**config.mk**
```make
export PLATFORM = ihp-sg13g2
export DESIGN_NAME = belt_frames
export DESIGN_NICKNAME = d
export VERILOG_FILES = /design/src/rtl/belt_frames.sv
export SDC_FILE = /design/constraint.sdc
export NUM_CORES = 1
export LEC_CHECK = 0
export ABC_CLOCK_PERIOD_IN_PS = 1800
export BUFFER_PORTS_ARGS = -buffer_cell sg13g2_buf_2
export CAP_MARGIN = 0
export CORE_MARGIN = 24
export CORE_UTILIZATION = 50
export DETAILED_ROUTE_END_ITERATION = 12
export PLACE_DENSITY = 0.71
export SLEW_MARGIN = 5
export SYNTH_ARGS = -nofsm -noshare
export SYNTH_HDL_FRONTEND = slang
export SYNTH_SLANG_ARGS = --single-unit
```
**constraint.sdc**
```tcl
create_clock -name clk -period 1.8 [get_ports clk]
set_clock_uncertainty 0.2 [all_clocks]
set_input_delay 0.09 -clock clk [delete_from_list [all_inputs] [get_ports clk]]
set_output_delay 0.09 -clock clk [all_outputs]
set_load 0.01 [all_outputs]
```
**src/rtl/belt_frames.sv**
```systemverilog
// Belt operand store: circular belt of DEPTH entries with two drop lanes per
// cycle, two registered read ports addressed by belt position, and a hardware
// frame stack that saves/restores {idx,count} across call (mark) and return
// (rewind). Return values dropped in the rewind cycle land on the caller's belt.
module belt_frames #(
  parameter int WIDTH  = 32,
  parameter int DEPTH  = 16,
  parameter int FRAMES = 4,
  localparam int AW    = $clog2(DEPTH),
  localparam int FW    = $clog2(FRAMES + 1)
) (
  input  logic             clk,
  input  logic             rst,
  input  logic             drop0,
  input  logic [WIDTH-1:0] wdata0,
  input  logic             drop1,
  input  logic [WIDTH-1:0] wdata1,
  input  logic [AW-1:0]    r1,
  output logic [WIDTH-1:0] rdata1,
  output logic             rvalid1,
  input  logic [AW-1:0]    r2,
  output logic [WIDTH-1:0] rdata2,
  output logic             rvalid2,
  input  logic             mark,
  input  logic             rewind,
  input  logic             clr_err,
  output logic [AW:0]      count,
  output logic [FW-1:0]    frame_depth,
  output logic             frame_ovf,
  output logic             frame_unf
);

  // Index width into the frame stack storage (at least one bit).
  localparam int SW = (FRAMES > 1) ? $clog2(FRAMES) : 1;

  // Belt storage and frame stack storage; neither is reset. Stack slots at or
  // above frame_depth are never read, so their contents do not matter.
  logic [WIDTH-1:0] belt    [DEPTH];
  logic [AW-1:0]    stk_idx [FRAMES];
  logic [AW:0]      stk_cnt [FRAMES];

  // Position of the next drop (the slot just past the newest entry).
  logic [AW-1:0]    idx;

  logic [1:0]       ndrops;
  logic             stk_empty;
  logic             stk_full;
  logic             do_pop;
  logic             do_push;
  logic             err_ovf;
  logic             err_unf;
  logic [SW-1:0]    top_sel;
  logic [SW-1:0]    push_sel;
  logic [AW-1:0]    base_idx_p0;
  logic [AW:0]      base_cnt_p0;
  logic [AW-1:0]    idx_next;
  logic [AW+1:0]    cnt_sum;
  logic [AW:0]      count_next;
  logic [AW-1:0]    wa0_p0;
  logic [AW-1:0]    wa1_p0;
  logic [WIDTH-1:0] wd0_p0;
  logic             we0_p0;
  logic             we1_p0;
  logic [AW-1:0]    ra1_p0;
  logic [AW-1:0]    ra2_p0;

  // Next-state decode: frame stack action, drop base, write ports, read addresses.
  always_comb begin
    ndrops    = {1'b0, drop0} + {1'b0, drop1};
    stk_empty = (frame_depth == '0);
    stk_full  = (frame_depth == FW'(FRAMES));

    // Rewind has priority over mark; a mark alongside a rewind is dropped silently.
    do_pop    = rewind & ~stk_empty;
    err_unf   = rewind & stk_empty;
    do_push   = mark & ~rewind & ~stk_full;
    err_ovf   = mark & ~rewind & stk_full;

    top_sel   = SW'(frame_depth - FW'(1));
    push_sel  = SW'(frame_depth);

    // On a successful return the drops land relative to the caller's saved
    // position, discarding everything the callee left on the belt.
    base_idx_p0 = do_pop ? stk_idx[top_sel] : idx;
    base_cnt_p0 = do_pop ? stk_cnt[top_sel] : count;

    idx_next   = base_idx_p0 + AW'(ndrops);
    cnt_sum    = {1'b0, base_cnt_p0} + (AW+2)'(ndrops);
    count_next = (cnt_sum > (AW+2)'(DEPTH)) ? (AW+1)'(DEPTH) : cnt_sum[AW:0];

    // Lane 0 is the older result, so it takes the lower slot when both drop;
    // a lone lane-1 drop uses the lower slot too.
    we0_p0 = drop0 | drop1;
    we1_p0 = drop0 & drop1;
    wd0_p0 = drop0 ? wdata0 : wdata1;
    wa0_p0 = base_idx_p0;
    wa1_p0 = base_idx_p0 + AW'(1);

    // Position 0 is the newest entry, one slot behind idx.
    ra1_p0 = idx - r1 - AW'(1);
    ra2_p0 = idx - r2 - AW'(1);
  end

  // Belt array writes from the two drop lanes.
  always_ff @(posedge clk) begin
    if (we0_p0) belt[wa0_p0] <= wd0_p0;
    if (we1_p0) belt[wa1_p0] <= wdata1;
  end

  // Frame stack push of the pre-edge belt position.
  always_ff @(posedge clk) begin
    if (do_push) begin
      stk_idx[push_sel] <= idx;
      stk_cnt[push_sel] <= count;
    end
  end

  // Belt position, live count, frame depth and sticky error flags.
  always_ff @(posedge clk or negedge rst) begin
    if (!rst) begin
      idx         <= '0;
      count       <= '0;
      frame_depth <= '0;
      frame_ovf   <= 1'b0;
      frame_unf   <= 1'b0;
    end else begin
      idx   <= idx_next;
      count <= count_next;
      if (do_pop) begin
        frame_depth <= frame_depth - FW'(1);
      end else if (do_push) begin
        frame_depth <= frame_depth + FW'(1);
      end
      // A new error in the same cycle as clr_err keeps the flag set.
      frame_ovf <= err_ovf | (frame_ovf & ~clr_err);
      frame_unf <= err_unf | (frame_unf & ~clr_err);
    end
  end

  // Registered read ports, using pre-edge idx/count.
  always_ff @(posedge clk or negedge rst) begin
    if (!rst) begin
      rdata1  <= '0;
      rdata2  <= '0;
      rvalid1 <= 1'b0;
      rvalid2 <= 1'b0;
    end else begin
      rdata1  <= belt[ra1_p0];
      rdata2  <= belt[ra2_p0];
      rvalid1 <= ({1'b0, r1} < count);
      rvalid2 <= ({1'b0, r2} < count);
    end
  end

endmodule

```
**ihp-sg13g2_excerpts/config.mk**
```make
# Excerpt of ihp-sg13g2/config.mk
# A value set with ?= is a default, which the design's own settings replace.
export DONT_USE_CELLS += \
sg13g2_lgcp_1 \
sg13g2_sighold \
sg13g2_slgcp_1 \
sg13g2_dfrbp_2
export MIN_ROUTING_LAYER    ?= Metal2
export MAX_ROUTING_LAYER    ?= Metal5
```
**ihp-sg13g2_excerpts/tech.lef**
```lef
# Excerpt of ihp-sg13g2/lef/sg13g2_tech.lef
LAYER Metal2
  TYPE ROUTING ;
  DIRECTION VERTICAL ;
  PITCH 0.48 ;
  WIDTH 0.20 ;
END Metal2
LAYER Metal3
  TYPE ROUTING ;
  DIRECTION HORIZONTAL ;
  PITCH 0.42 ;
  WIDTH 0.20 ;
END Metal3
LAYER Metal4
  TYPE ROUTING ;
  DIRECTION VERTICAL ;
  PITCH 0.48 ;
  WIDTH 0.20 ;
END Metal4
LAYER Metal5
  TYPE ROUTING ;
  DIRECTION HORIZONTAL ;
  PITCH 0.42 ;
  WIDTH 0.20 ;
END Metal5
# Excerpt of ihp-sg13g2/lef/sg13g2_stdcell.lef
SITE CoreSite
  CLASS CORE ;
  SIZE 0.48 BY 3.78 ;
END CoreSite
```
**ihp-sg13g2_excerpts/setRC.tcl**
```tcl
# Excerpt of ihp-sg13g2/setRC.tcl
# kohm/um and pF/um, for estimates until the routed wires are extracted.
set_layer_rc -layer Metal2 -resistance 2.53519E-03 -capacitance 1.69121E-04
set_layer_rc -layer Metal3 -resistance 1.54329E-03 -capacitance 1.82832E-04
set_layer_rc -layer Metal4 -resistance 6.31424E-04 -capacitance 1.66454E-04
set_layer_rc -layer Metal5 -resistance 6.84051E-04 -capacitance 8.57431E-05
set_wire_rc -signal -resistance 2.07259E-03 -capacitance 1.73072E-04
set_wire_rc -clock -resistance 2.48603E-03 -capacitance 1.44812E-04
```
**ihp-sg13g2_excerpts/cells.lib**
```liberty
/* Excerpt of the cell library that the flow read, with its values unchanged. It holds, for a
   selection of cell families, the type with the most instances after synthesis of run 1. Some cells
   of the worst setup path after synthesis of run 1 are included. Some of that path's arcs have
   their delay table, in full. Where several tables fit an arc's edges, the slowest sets its delay;
   tables that set no delay on this path are left out. Other cells, attributes and tables are
   omitted. */
/* ihp-sg13g2/lib/sg13g2_stdcell_typ_1p20V_25C.lib */
library (sg13g2_stdcell_typ_1p20V_25C) {
  delay_model : table_lookup;
  capacitive_load_unit (1,pf);
  leakage_power_unit : "1pW";
  time_unit : "1ns";
  voltage_unit : "1V";
  nom_temperature : 25;
  nom_voltage : 1.2;
  operating_conditions (sg13g2_stdcell_typ_1p20V_25C) {
    process : 1;
    temperature : 25;
    voltage : 1.2;
  }
  lu_table_template (TIMING_DELAY_7x7ds1) {
    variable_1 : input_net_transition;
    variable_2 : total_output_net_capacitance;
  }
  cell (sg13g2_buf_4) {
    area : 14.5152;
    pin (X) {
      direction : "output";
      function : "A";
      max_capacitance : 1.2;
      timing () {
        related_pin : "A";
        timing_sense : positive_unate;
        timing_type : combinational;
        cell_fall (TIMING_DELAY_7x7ds1) {
          index_1 ("0.0186, 0.0966, 0.174, 0.3294, 0.6408, 1.263, 2.5074");
          index_2 ("0.001, 0.0936, 0.156, 0.2592, 0.432, 0.72, 1.2");
          values ( \
            "0.0624446, 0.126646, 0.162059, 0.219971, 0.3164, 0.47678, 0.744084", \
            "0.0998451, 0.165055, 0.200625, 0.258456, 0.354944, 0.515315, 0.782426", \
            "0.124525, 0.191821, 0.227359, 0.285247, 0.381483, 0.541902, 0.809068", \
            "0.159644, 0.231784, 0.267445, 0.325087, 0.421314, 0.581694, 0.848629", \
            "0.206049, 0.287523, 0.324136, 0.381138, 0.476863, 0.636349, 0.903047", \
            "0.260422, 0.356317, 0.393672, 0.451581, 0.546171, 0.704788, 0.970741", \
            "0.316414, 0.433542, 0.476436, 0.536923, 0.632485, 0.792146, 1.05667" \
          );
        }
      }
    }
    pin (A) {
      direction : "input";
      capacitance : 0.00370215;
      rise_capacitance : 0.0038592;
      fall_capacitance : 0.00354511;
    }
  }
  cell (sg13g2_dfrbpq_1) {
    area : 48.9888;
    cell_leakage_power : 510.516;
    pin (Q) {
      direction : "output";
      function : "IQ";
      max_capacitance : 0.3;
    }
    pin (CLK) {
      direction : "input";
      capacitance : 0.00276968;
      rise_capacitance : 0.00296935;
      fall_capacitance : 0.00253673;
    }
    pin (D) {
      direction : "input";
      capacitance : 0.00141962;
      rise_capacitance : 0.00140953;
      fall_capacitance : 0.00142972;
    }
    pin (RESET_B) {
      direction : "input";
      capacitance : 0.00508666;
      rise_capacitance : 0.00509659;
      fall_capacitance : 0.00507838;
    }
    ff (IQ,IQN) {
      clear : "RESET_B'";
      clocked_on : "CLK";
      next_state : "D";
    }
  }
  cell (sg13g2_mux4_1) {
    area : 38.1024;
    pin (X) {
      direction : "output";
      function : "(A0*(!S0*!S1))+(A1*(S0*!S1))+(A2*(!S0*S1))+(A3*(S0*S1))";
      max_capacitance : 0.3;
      timing () {
        related_pin : "S0";
        timing_sense : negative_unate;
        timing_type : combinational;
        when : "(A2 * !A3 * S1)";
        cell_fall (TIMING_DELAY_7x7ds1) {
          index_1 ("0.0186, 0.0966, 0.174, 0.3294, 0.6408, 1.263, 2.5074");
          index_2 ("0.001, 0.0234, 0.039, 0.0648, 0.108, 0.18, 0.3");
          values ( \
            "0.194835, 0.275779, 0.316005, 0.376246, 0.473544, 0.633285, 0.898353", \
            "0.234428, 0.315231, 0.355565, 0.416041, 0.513167, 0.672991, 0.938279", \
            "0.259685, 0.3404, 0.380296, 0.440952, 0.538142, 0.697789, 0.963171", \
            "0.296848, 0.377372, 0.417106, 0.477745, 0.574825, 0.734406, 0.999884", \
            "0.352369, 0.433161, 0.472763, 0.533236, 0.630368, 0.789764, 1.05485", \
            "0.432988, 0.514317, 0.554269, 0.61458, 0.711835, 0.871289, 1.13639", \
            "0.545097, 0.628162, 0.66899, 0.729649, 0.827378, 0.987331, 1.25271" \
          );
        }
      }
    }
    pin (A0) {
      direction : "input";
      capacitance : 0.0027824;
      rise_capacitance : 0.00282588;
      fall_capacitance : 0.00273892;
    }
    pin (A1) {
      direction : "input";
      capacitance : 0.00275974;
      rise_capacitance : 0.00280055;
      fall_capacitance : 0.00271894;
    }
    pin (A2) {
      direction : "input";
      capacitance : 0.00278105;
      rise_capacitance : 0.0028228;
      fall_capacitance : 0.0027393;
    }
    pin (A3) {
      direction : "input";
      capacitance : 0.00284281;
      rise_capacitance : 0.00288339;
      fall_capacitance : 0.00280222;
    }
    pin (S0) {
      direction : "input";
      capacitance : 0.00824878;
      rise_capacitance : 0.00983066;
      fall_capacitance : 0.0066669;
    }
    pin (S1) {
      direction : "input";
      capacitance : 0.00501805;
      rise_capacitance : 0.0050733;
      fall_capacitance : 0.0049628;
    }
  }
  cell (sg13g2_nand2_1) {
    area : 7.2576;
    cell_leakage_power : 81.2456;
    pin (Y) {
      direction : "output";
      function : "!(A*B)";
      max_capacitance : 0.3;
    }
    pin (A) {
      direction : "input";
      capacitance : 0.00288593;
      rise_capacitance : 0.00292764;
      fall_capacitance : 0.00284422;
    }
    pin (B) {
      direction : "input";
      capacitance : 0.00297812;
      rise_capacitance : 0.00309603;
      fall_capacitance : 0.0028602;
    }
  }
  cell (sg13g2_o21ai_1) {
    area : 9.072;
    cell_leakage_power : 126.64;
    pin (Y) {
      direction : "output";
      function : "!((A1+A2)*B1)";
      max_capacitance : 0.3;
    }
    pin (A1) {
      direction : "input";
      capacitance : 0.00337155;
      rise_capacitance : 0.00346418;
      fall_capacitance : 0.00327892;
    }
    pin (A2) {
      direction : "input";
      capacitance : 0.0033406;
      rise_capacitance : 0.00352754;
      fall_capacitance : 0.00315366;
    }
    pin (B1) {
      direction : "input";
      capacitance : 0.00320963;
      rise_capacitance : 0.00329962;
      fall_capacitance : 0.00311964;
    }
  }
}
```
# Use of the excerpt's cells after synthesis of run 1
[synth_cells_by_type]
columns = ["lib_cell", "n", "area_um2"]
rows = [
  ["dfrbpq_1", 628, 30765.0],
  ["o21ai_1", 492, 4463.4],
  ["nand2_1", 468, 3396.6],
  ["mux4_1", 330, 12573.8],
  ["buf_4", 58, 841.9],
  ["types not in the excerpt (30)", 1371, 14034.2],
  ["all cells", 3347, 66074.8],
]

# Slew, load and delay along the worst setup path after synthesis of run 1
# OpenSTA, ideal clock, no wires.
[synth_launch]
path_type = "register to register"
launch_clk_at_ns = 0.0000
[synth_path_arcs]
columns = ["lib_cell", "arc", "edges", "input_transition_ns", "output_load_pF", "cell_delay_ns", "t_out_ns"]
rows = [
  ["dfrbpq_1", "CLK->Q", "rise->rise", 0.0000, 0.0273, 0.2234, 0.2234],
  ["buf_16", "A->X", "rise->rise", 0.1189, 0.0545, 0.1115, 0.3349],
  ["mux4_1", "S0->X", "rise->fall", 0.0319, 0.0036, 0.2108, 0.5456],
  ["buf_4", "A->X", "fall->fall", 0.0402, 0.0195, 0.0857, 0.6313],
  ["and2_1", "A->X", "fall->fall", 0.0305, 0.0084, 0.0801, 0.7114],
  ["buf_8", "A->X", "fall->fall", 0.0370, 0.0117, 0.0756, 0.7870],
  ["a21o_2", "A1->X", "fall->fall", 0.0207, 0.0084, 0.1294, 0.9164],
  ["buf_8", "A->X", "fall->fall", 0.0390, 0.0162, 0.0781, 0.9945],
  ["a22oi_1", "A2->Y", "fall->rise", 0.0224, 0.0087, 0.1079, 1.1024],
  ["buf_8", "A->X", "rise->rise", 0.1146, 0.0274, 0.1099, 1.2123],
  ["nor2_2", "B->Y", "rise->fall", 0.0314, 0.0084, 0.0332, 1.2456],
  ["buf_8", "A->X", "fall->fall", 0.0377, 0.0159, 0.0774, 1.3230],
  ["or2_1", "B->X", "fall->fall", 0.0223, 0.0084, 0.1090, 1.4320],
  ["buf_8", "A->X", "fall->fall", 0.0437, 0.0566, 0.0947, 1.5266],
  ["buf_16", "A->X", "fall->fall", 0.0372, 0.0315, 0.0774, 1.6041],
  ["o21ai_1", "A2->Y", "fall->rise", 0.0225, 0.0014, 0.0628, 1.6669],
]
[synth_capture]
t_arrival_ns = 1.6669
t_required_ns = 1.4740
slack_ns = -0.1930

==> metrics.txt, run 1 <==
status finished, violations left; violated checks fanout limit, setup timing; Tightest Pin Transition 0.278 ns; fillcell total roughly 5500; clock power share 0.143; crit share post-route 1.18; post-synthesis sequential area ratio 0.466; WL Metal3 just over 80000 microns; Max Cap Viol 0; share of layout cells above drive strength 1 0.203; WL Metal2 approximately 87000 microns; initial antenna violation count 4; critical path class flop to flop; IO Count ~160; ANT cells 0; Hold Path Depth 4; Final ANT Viol Nets 0; routed vias/inst 7.06; CTS tree built; crit path max-delay cell type mux4_1; largest net degree at the start of global routing 17; clk buf depth 3; total routed wirelength about 190000 microns; Comb pwr share 0.478; CTS H-tree depth 4; Final Net Count roughly 4700; Tap Count 0; dpl ws -0.253 ns; synthesized flop and latch total roughly 630; Metal4 WL post-DR 19200 microns; die area 169000 sq um; leading cell type in the layout, fill and taps excluded dfrbpq_1; post-synthesis cell area approximately 66000 sq um; Skew-Pair Late Insertion Delay roughly 0.35 ns; setup tns final -96.58 ns; total track usage 0.137; CTS sink count between 600 and 700; Syn Area/Cell between 15 and 20 sq um; Max Used Layer Metal5; Die Ht between 400 and 500 microns; Sw Share 0.295; area grow syn2layout 31.4%; minimum clock period 2.12 ns; Reg power frac 0.380; synth warn 1; fmax 472 MHz; Pwr Density a little under 1000 nW/um^2; count of final max-slew check failures 0; grt ovf 0; Worst Path Max Fanout 8; Min Hold Slack about 0.05 ns; routed via count 32300; RSZ-0062 raised after global routing true; most frequent cells in the layout 625 x dfrbpq_1, 548 x tiehi, 492 x o21ai_1; drt pass-1 iters 5; Core Util, Final 0.666; Worst Path Arrival about 2.1 ns; DRT iter0 DRCs 3128; Hold Path Class input pin to flop; Worst Path Required ~1.8 ns; crit end category flop; leak pwr 3630 nW; DRC 0; Initial Util 0.507; placer's final routability congestion estimate between 0.5 and 0.6; number of global-route vias before repair between 30000 and 40000; Worst-path clk slew roughly 0.03 ns; distinct cell type count after synthesis 35; register area about 30000 sq um; I/O Buffers between 150 and 200; Slew HR 0.889; critical-path cell list buf_2 > mux4_1 > and3_2 > a21o_1 > a22oi_1 > buf_8 > or2_1 > buf_8 > buf_16 > o21ai_1 > o21ai_1; multi-input logic area between 20000 and 30000 sq um; cts bufs inserted 96; post-route design area slightly below 90000 sq um; Setup crit start kind flop; Cells after Synth about 3300; P_int between 60 and 70 mW; dpl cell area approximately 77000 sq um; worst r2r path cells 11; first-pass GRT wire length around 260000 microns; max incr delay on CP 0.24 ns; max-fanout violation count 1; worst setup margin -0.318 ns; Final Hold Vio Count 0; Peak VDD IR 26500 uV; switching power 25.2 mW; core area around 130000 sq um; Root Driver buf_16; Die X between 400 and 500 microns; setup violators final 519; post-detail-place hpwl 137000 microns; # rows between 90 and 100; wire per inst just over 40 microns
==> power by group through the flow <==
stage / clock network (mW) / registers [mW] / logic, mW
6_report: 12.1 / 32.3 / 40.7
5_1_grt: 12.6 / 32.8 / 42.6
4_1_cts: 12.1 / 32.2 / 38.6
3_5_place_dp: 0 / 32.3 / 36.7
3_3_place_gp: 0 / 32.0 / 36.2
2_1_floorplan: 0 / 31.0 / 24.0
==> cells in the mapped netlist <==
cell      count  area, sq um
buf_4        58          842
a21o_1        9          114
or4_1         1         14.5
inv_1       197         1070
buf_2       147         1330
nor3_1        6         54.4
nor2b_1      20          181
dfrbpq_1    628        30800
nor4_1        1         10.9
and2_1        9         81.6
nand2_2       1         10.9
nand3b_1      1         12.7
a21o_2        1         14.5
a22oi_1     389         4220
a221oi_1      1         14.5
buf_1       190         1380
mux4_1      330        12600
or2_1        13          118
a21oi_1      22          200
or3_1         1         12.7
xnor2_1      12          174
tiehi         1         7.26
buf_8        59         1390
nor3_2        2         32.7
nor2_2        2         21.8
buf_16       14          635
mux2_1       74         1340
nand2b_1     11         99.8
nand2_1     468         3400
nand3_1       6         54.4
xor2_1        8          116
a21oi_2       2         29.0
and3_1        8          102
nor2_1      163         1180
o21ai_1     492         4460
==> final timing paths <==
check / start / end / slack, ns
setup / recovery: frame_depth[1] / belt[8][0] / -0.32
hold / removal: wdata0[16] / belt[9][16] / 0.05
setup reg to reg: frame_depth[1] / belt[8][0] / -0.32
hold reg to reg: belt[15][24] / belt[15][24] / 0.09
max in group asynchronous: rst / rdata1[15] / 0.77
min in group asynchronous: rst / rvalid1 / 0.25
==> per-layer routing <==
layer,vias to the layer above,track usage
Metal1,14800,-
Metal2,15200,0.322
Metal3,2222,0.221
Metal4,56,0.0143
Metal5,-,0.000159
==> cell families after synthesis <==
family                 Yosys count  share of synthesized area
AO/OA/AOI/OAI                  916                      0.137
AND/OR/NAND/NOR                713                     0.0815
buffers and inverters          665                      0.101
flip-flops                     628                      0.466
multiplexers                   404                      0.211
XOR/XNOR                        20                    0.00439
other                            1                   0.000110
==> repair_timing <==
item	in CTS	in global routing
setup buffers	40	54
gates cloned	0	0
endpoints found under the setup margin	525	538
pin swaps	38	128
hold endpoints to repair	397	10
gates resized for setup	194	188
hold buffers	70	1
==> stage by stage <==
step	instances	total power [mW]
3_5_place_dp	4313	69.0
4_1_cts	4519	82.9
3_3_place_gp	4309	68.2
5_1_grt	4571	88.0
2_1_floorplan	3894	55.0
6_report	4571	85.2
==> worst max-delay path: cells and delay by family, from the launching register on <==
kind / cells / cell delay [ns]
muxes: 1 / 0.24
buffers and inverters: 4 / 0.46
and+or+nand+nor: 2 / 0.28
AOI/OAI and AO/OA: 4 / 0.56
DFF: 1 / 0.22
==> area by class of cell <==
class | count | share of cell area
clock buffer | 97 | 0.0506
clock inverter | 1 | 0.000125
inverter | 197 | 0.0123
multi-input combinational | 2053 | 0.334
sequential | 628 | 0.354
tie | 548 | 0.0458
timing repair buffer | 1047 | 0.203
==> state kept, by name (all words and copies together) (netlist names), 3 cells and up <==
signal,flops
stk_idx,16
count,5
rdata1,32
idx,4
frame_depth,3
belt,512
rdata2,32
stk_cnt,20
Note: power is estimated with default switching activity, not from simulation.
==> inputs of run 2 (changes only) <==
--- a/config.mk
+++ b/config.mk
@@ -8,6 +8,7 @@
 export ABC_CLOCK_PERIOD_IN_PS = 1800
 export BUFFER_PORTS_ARGS = -buffer_cell sg13g2_buf_2
 export CAP_MARGIN = 0
+export CORE_ASPECT_RATIO = 1.25
 export CORE_MARGIN = 24
 export CORE_UTILIZATION = 50
 export DETAILED_ROUTE_END_ITERATION = 12
==> run 2 against run 1 <==
The flow still finishes with violations (fanout limit, setup timing). Count of clock-buffer cells in the layout unchanged. Critical path depth rose by 3. Via count decreased by 0.24%. Total power down 1.4%. Combinational power down 3%. Routed wire length down 0.59%. Largest cell class unchanged. Highest routed layer unchanged.
==> metrics.txt, run 2 (same netlist as run 1, synthesis figures left out) <==
Hold Path Class input pin to flop; most frequent CP cell buf_1; dpl cells around 4300; critical-path cell list mux4_1 > buf_1 > buf_1 > buf_1 > nor2b_1 > mux2_2 > nand2_2 > buf_2 > buf_1 > a21o_1 > buf_8 > buf_2 > nand2_1 > nand2_1; Final Net Count between 4000 and 5000; count of final max-slew check failures 0; initial antenna violation count 3; Slew HR 0.876; number of global-route vias before repair roughly 31000; total routed wirelength 187000 microns; clk buf depth 3; worst setup margin -0.313 ns; die area 170000 sq um; grt ovf 0; DRC 0; registers with the most flip-flops belt x512, rdata1 x32, rdata2 x32; fin cells roughly 4600; setup violators final between 500 and 600; Tap Count 0; post-detail-place hpwl around 140000 microns; max incr delay on CP 0.28 ns; placer's final routability congestion estimate 0.520; leading cell type in the layout, fill and taps excluded dfrbpq_1; Setup crit start kind flop; minimum clock period 2.11 ns; violated checks fanout limit, setup timing; routed via count around 32000; Worst-path clk slew around 0.020 ns; max-fanout violation count 1; Die Ht between 400 and 500 microns; Reg with most FFs belt; largest net degree at the start of global routing 17; DRT iter0 DRCs roughly 3000; Initial Util 0.508; Worst Path Required 1.82 ns; fmax between 400 and 500 MHz; Largest register FFs between 500 and 600; crit share post-route 1.17; wire per inst around 41 microns; share of layout cells above drive strength 1 0.186; first-pass GRT wire length approximately 270000 microns; Max Cap Viol 0; drt pass-1 iters 5; Die X about 370 microns; crit path max-delay cell type mux4_1; crit end category flop; Skew-Pair Late Insertion Delay 0.35 ns; leak pwr around 3600 nW; RSZ-0062 raised after global routing true; Peak VDD IR around 35000 uV; total track usage 0.138; core area 130000 sq um; Worst Path Arrival approximately 2.1 ns; IO Count 155; # rows between 100 and 150; CTS H-tree depth 4; cts bufs inserted 96; I/O Buffers ~150; Worst Path Max Fanout 6; Pwr Density 974 nW/um^2; routed vias/inst between 7 and 8; area grow syn2layout 30.5%; Final ANT Viol Nets 0; status finished, violations left; ANT cells 0; Final Hold Vio Count 0; Min Hold Slack 0.0853 ns; Tightest Pin Transition around 0.31 ns; most frequent cells in the layout 626 x dfrbpq_1, 548 x tiehi, 492 x o21ai_1; critical path class flop to flop; CTS sink count between 600 and 700; Root Driver buf_16; CTS tree built
==> run 2: changes by cell type in the layout (fill, tap and decap cells not counted), sizes merged <==
cell / before / now
dlygate4sd3: 71 / 72
buf: 1073 / 1054
==> run 2: per-stage QoR <==
stage	setup TNS [ns]	cell area [sq um]	util	setup slack [ns]	power, mW
6_report	-100.65	86300	0.663	-0.313	84.0
5_1_grt	-146.55	86300	0.663	-0.386	86.8
4_1_cts	-56.89	85400	0.656	-0.186	82.6
3_5_place_dp	-87.57	77900	0.598	-0.358	69.0
3_3_place_gp	-65.14	77900	0.598	-0.277	68.3
2_1_floorplan	-9.47	70200	-	-0.140	55.0
==> run 2: layer usage <==
layer   vias up  part of all wire  GRT usage  wire, microns
Metal3     2008              0.42      0.214          78700
Metal1    14800                 -          -              -
Metal4       61             0.099     0.0149          18500
Metal2    15400              0.48      0.338          89800
Metal5        -            0.0020          0            374
==> run 2: layout make-up <==
class / count / area, sq um
multi-input combinational: 2053 / 28900
tie: 548 / 3980
inverter: 197 / 1070
sequential: 628 / 30800
clock inverter: 1 / 10.9
clock buffer: 97 / 4400
fill: 5660 / 43900
timing repair buffer: 1029 / 17200
==> run 2: worst max-delay path: cells and delay by family (launching register included) <==
family	cells	cell delay, ns
AO/OA/AOI/OAI	1	0.16
buffers and inverters	7	0.68
flip-flops	1	0.23
multiplexers	2	0.44
AND/OR/NAND/NOR	4	0.28
==> run 2: path summary, 6_finish.rpt <==
kind                                startpoint          end  slack [ns]  depth (start not counted)
worst max-delay path            frame_depth[1]   belt[6][4]       -0.31                         14
worst min-delay path                wdata0[12]  belt[9][12]        0.09                          4
worst max register to register  frame_depth[1]   belt[6][4]       -0.31                         14
worst min register to register     belt[9][12]  belt[9][12]        0.10                          2
max in group asynchronous                  rst   rdata2[24]        0.72                          4
min in group asynchronous                  rst   rdata2[10]        0.23                          2
==> run 2: timing repair <==
action	in CTS	in global routing
setup buffers	53	33
endpoints found under the hold margin	385	0
hold buffers	72	0
pin swaps	73	83
gates resized for setup	148	84
setup endpoints to repair	515	553
cloned	0	0
==> run 2: report_power, final <==
group	total, mW	switching, mW	internal, mW
sequential	32.3	3.47	28.8
combinational	39.6	17.1	22.5
clock	12.1	4.31	7.83
total	84.0	24.9	59.1
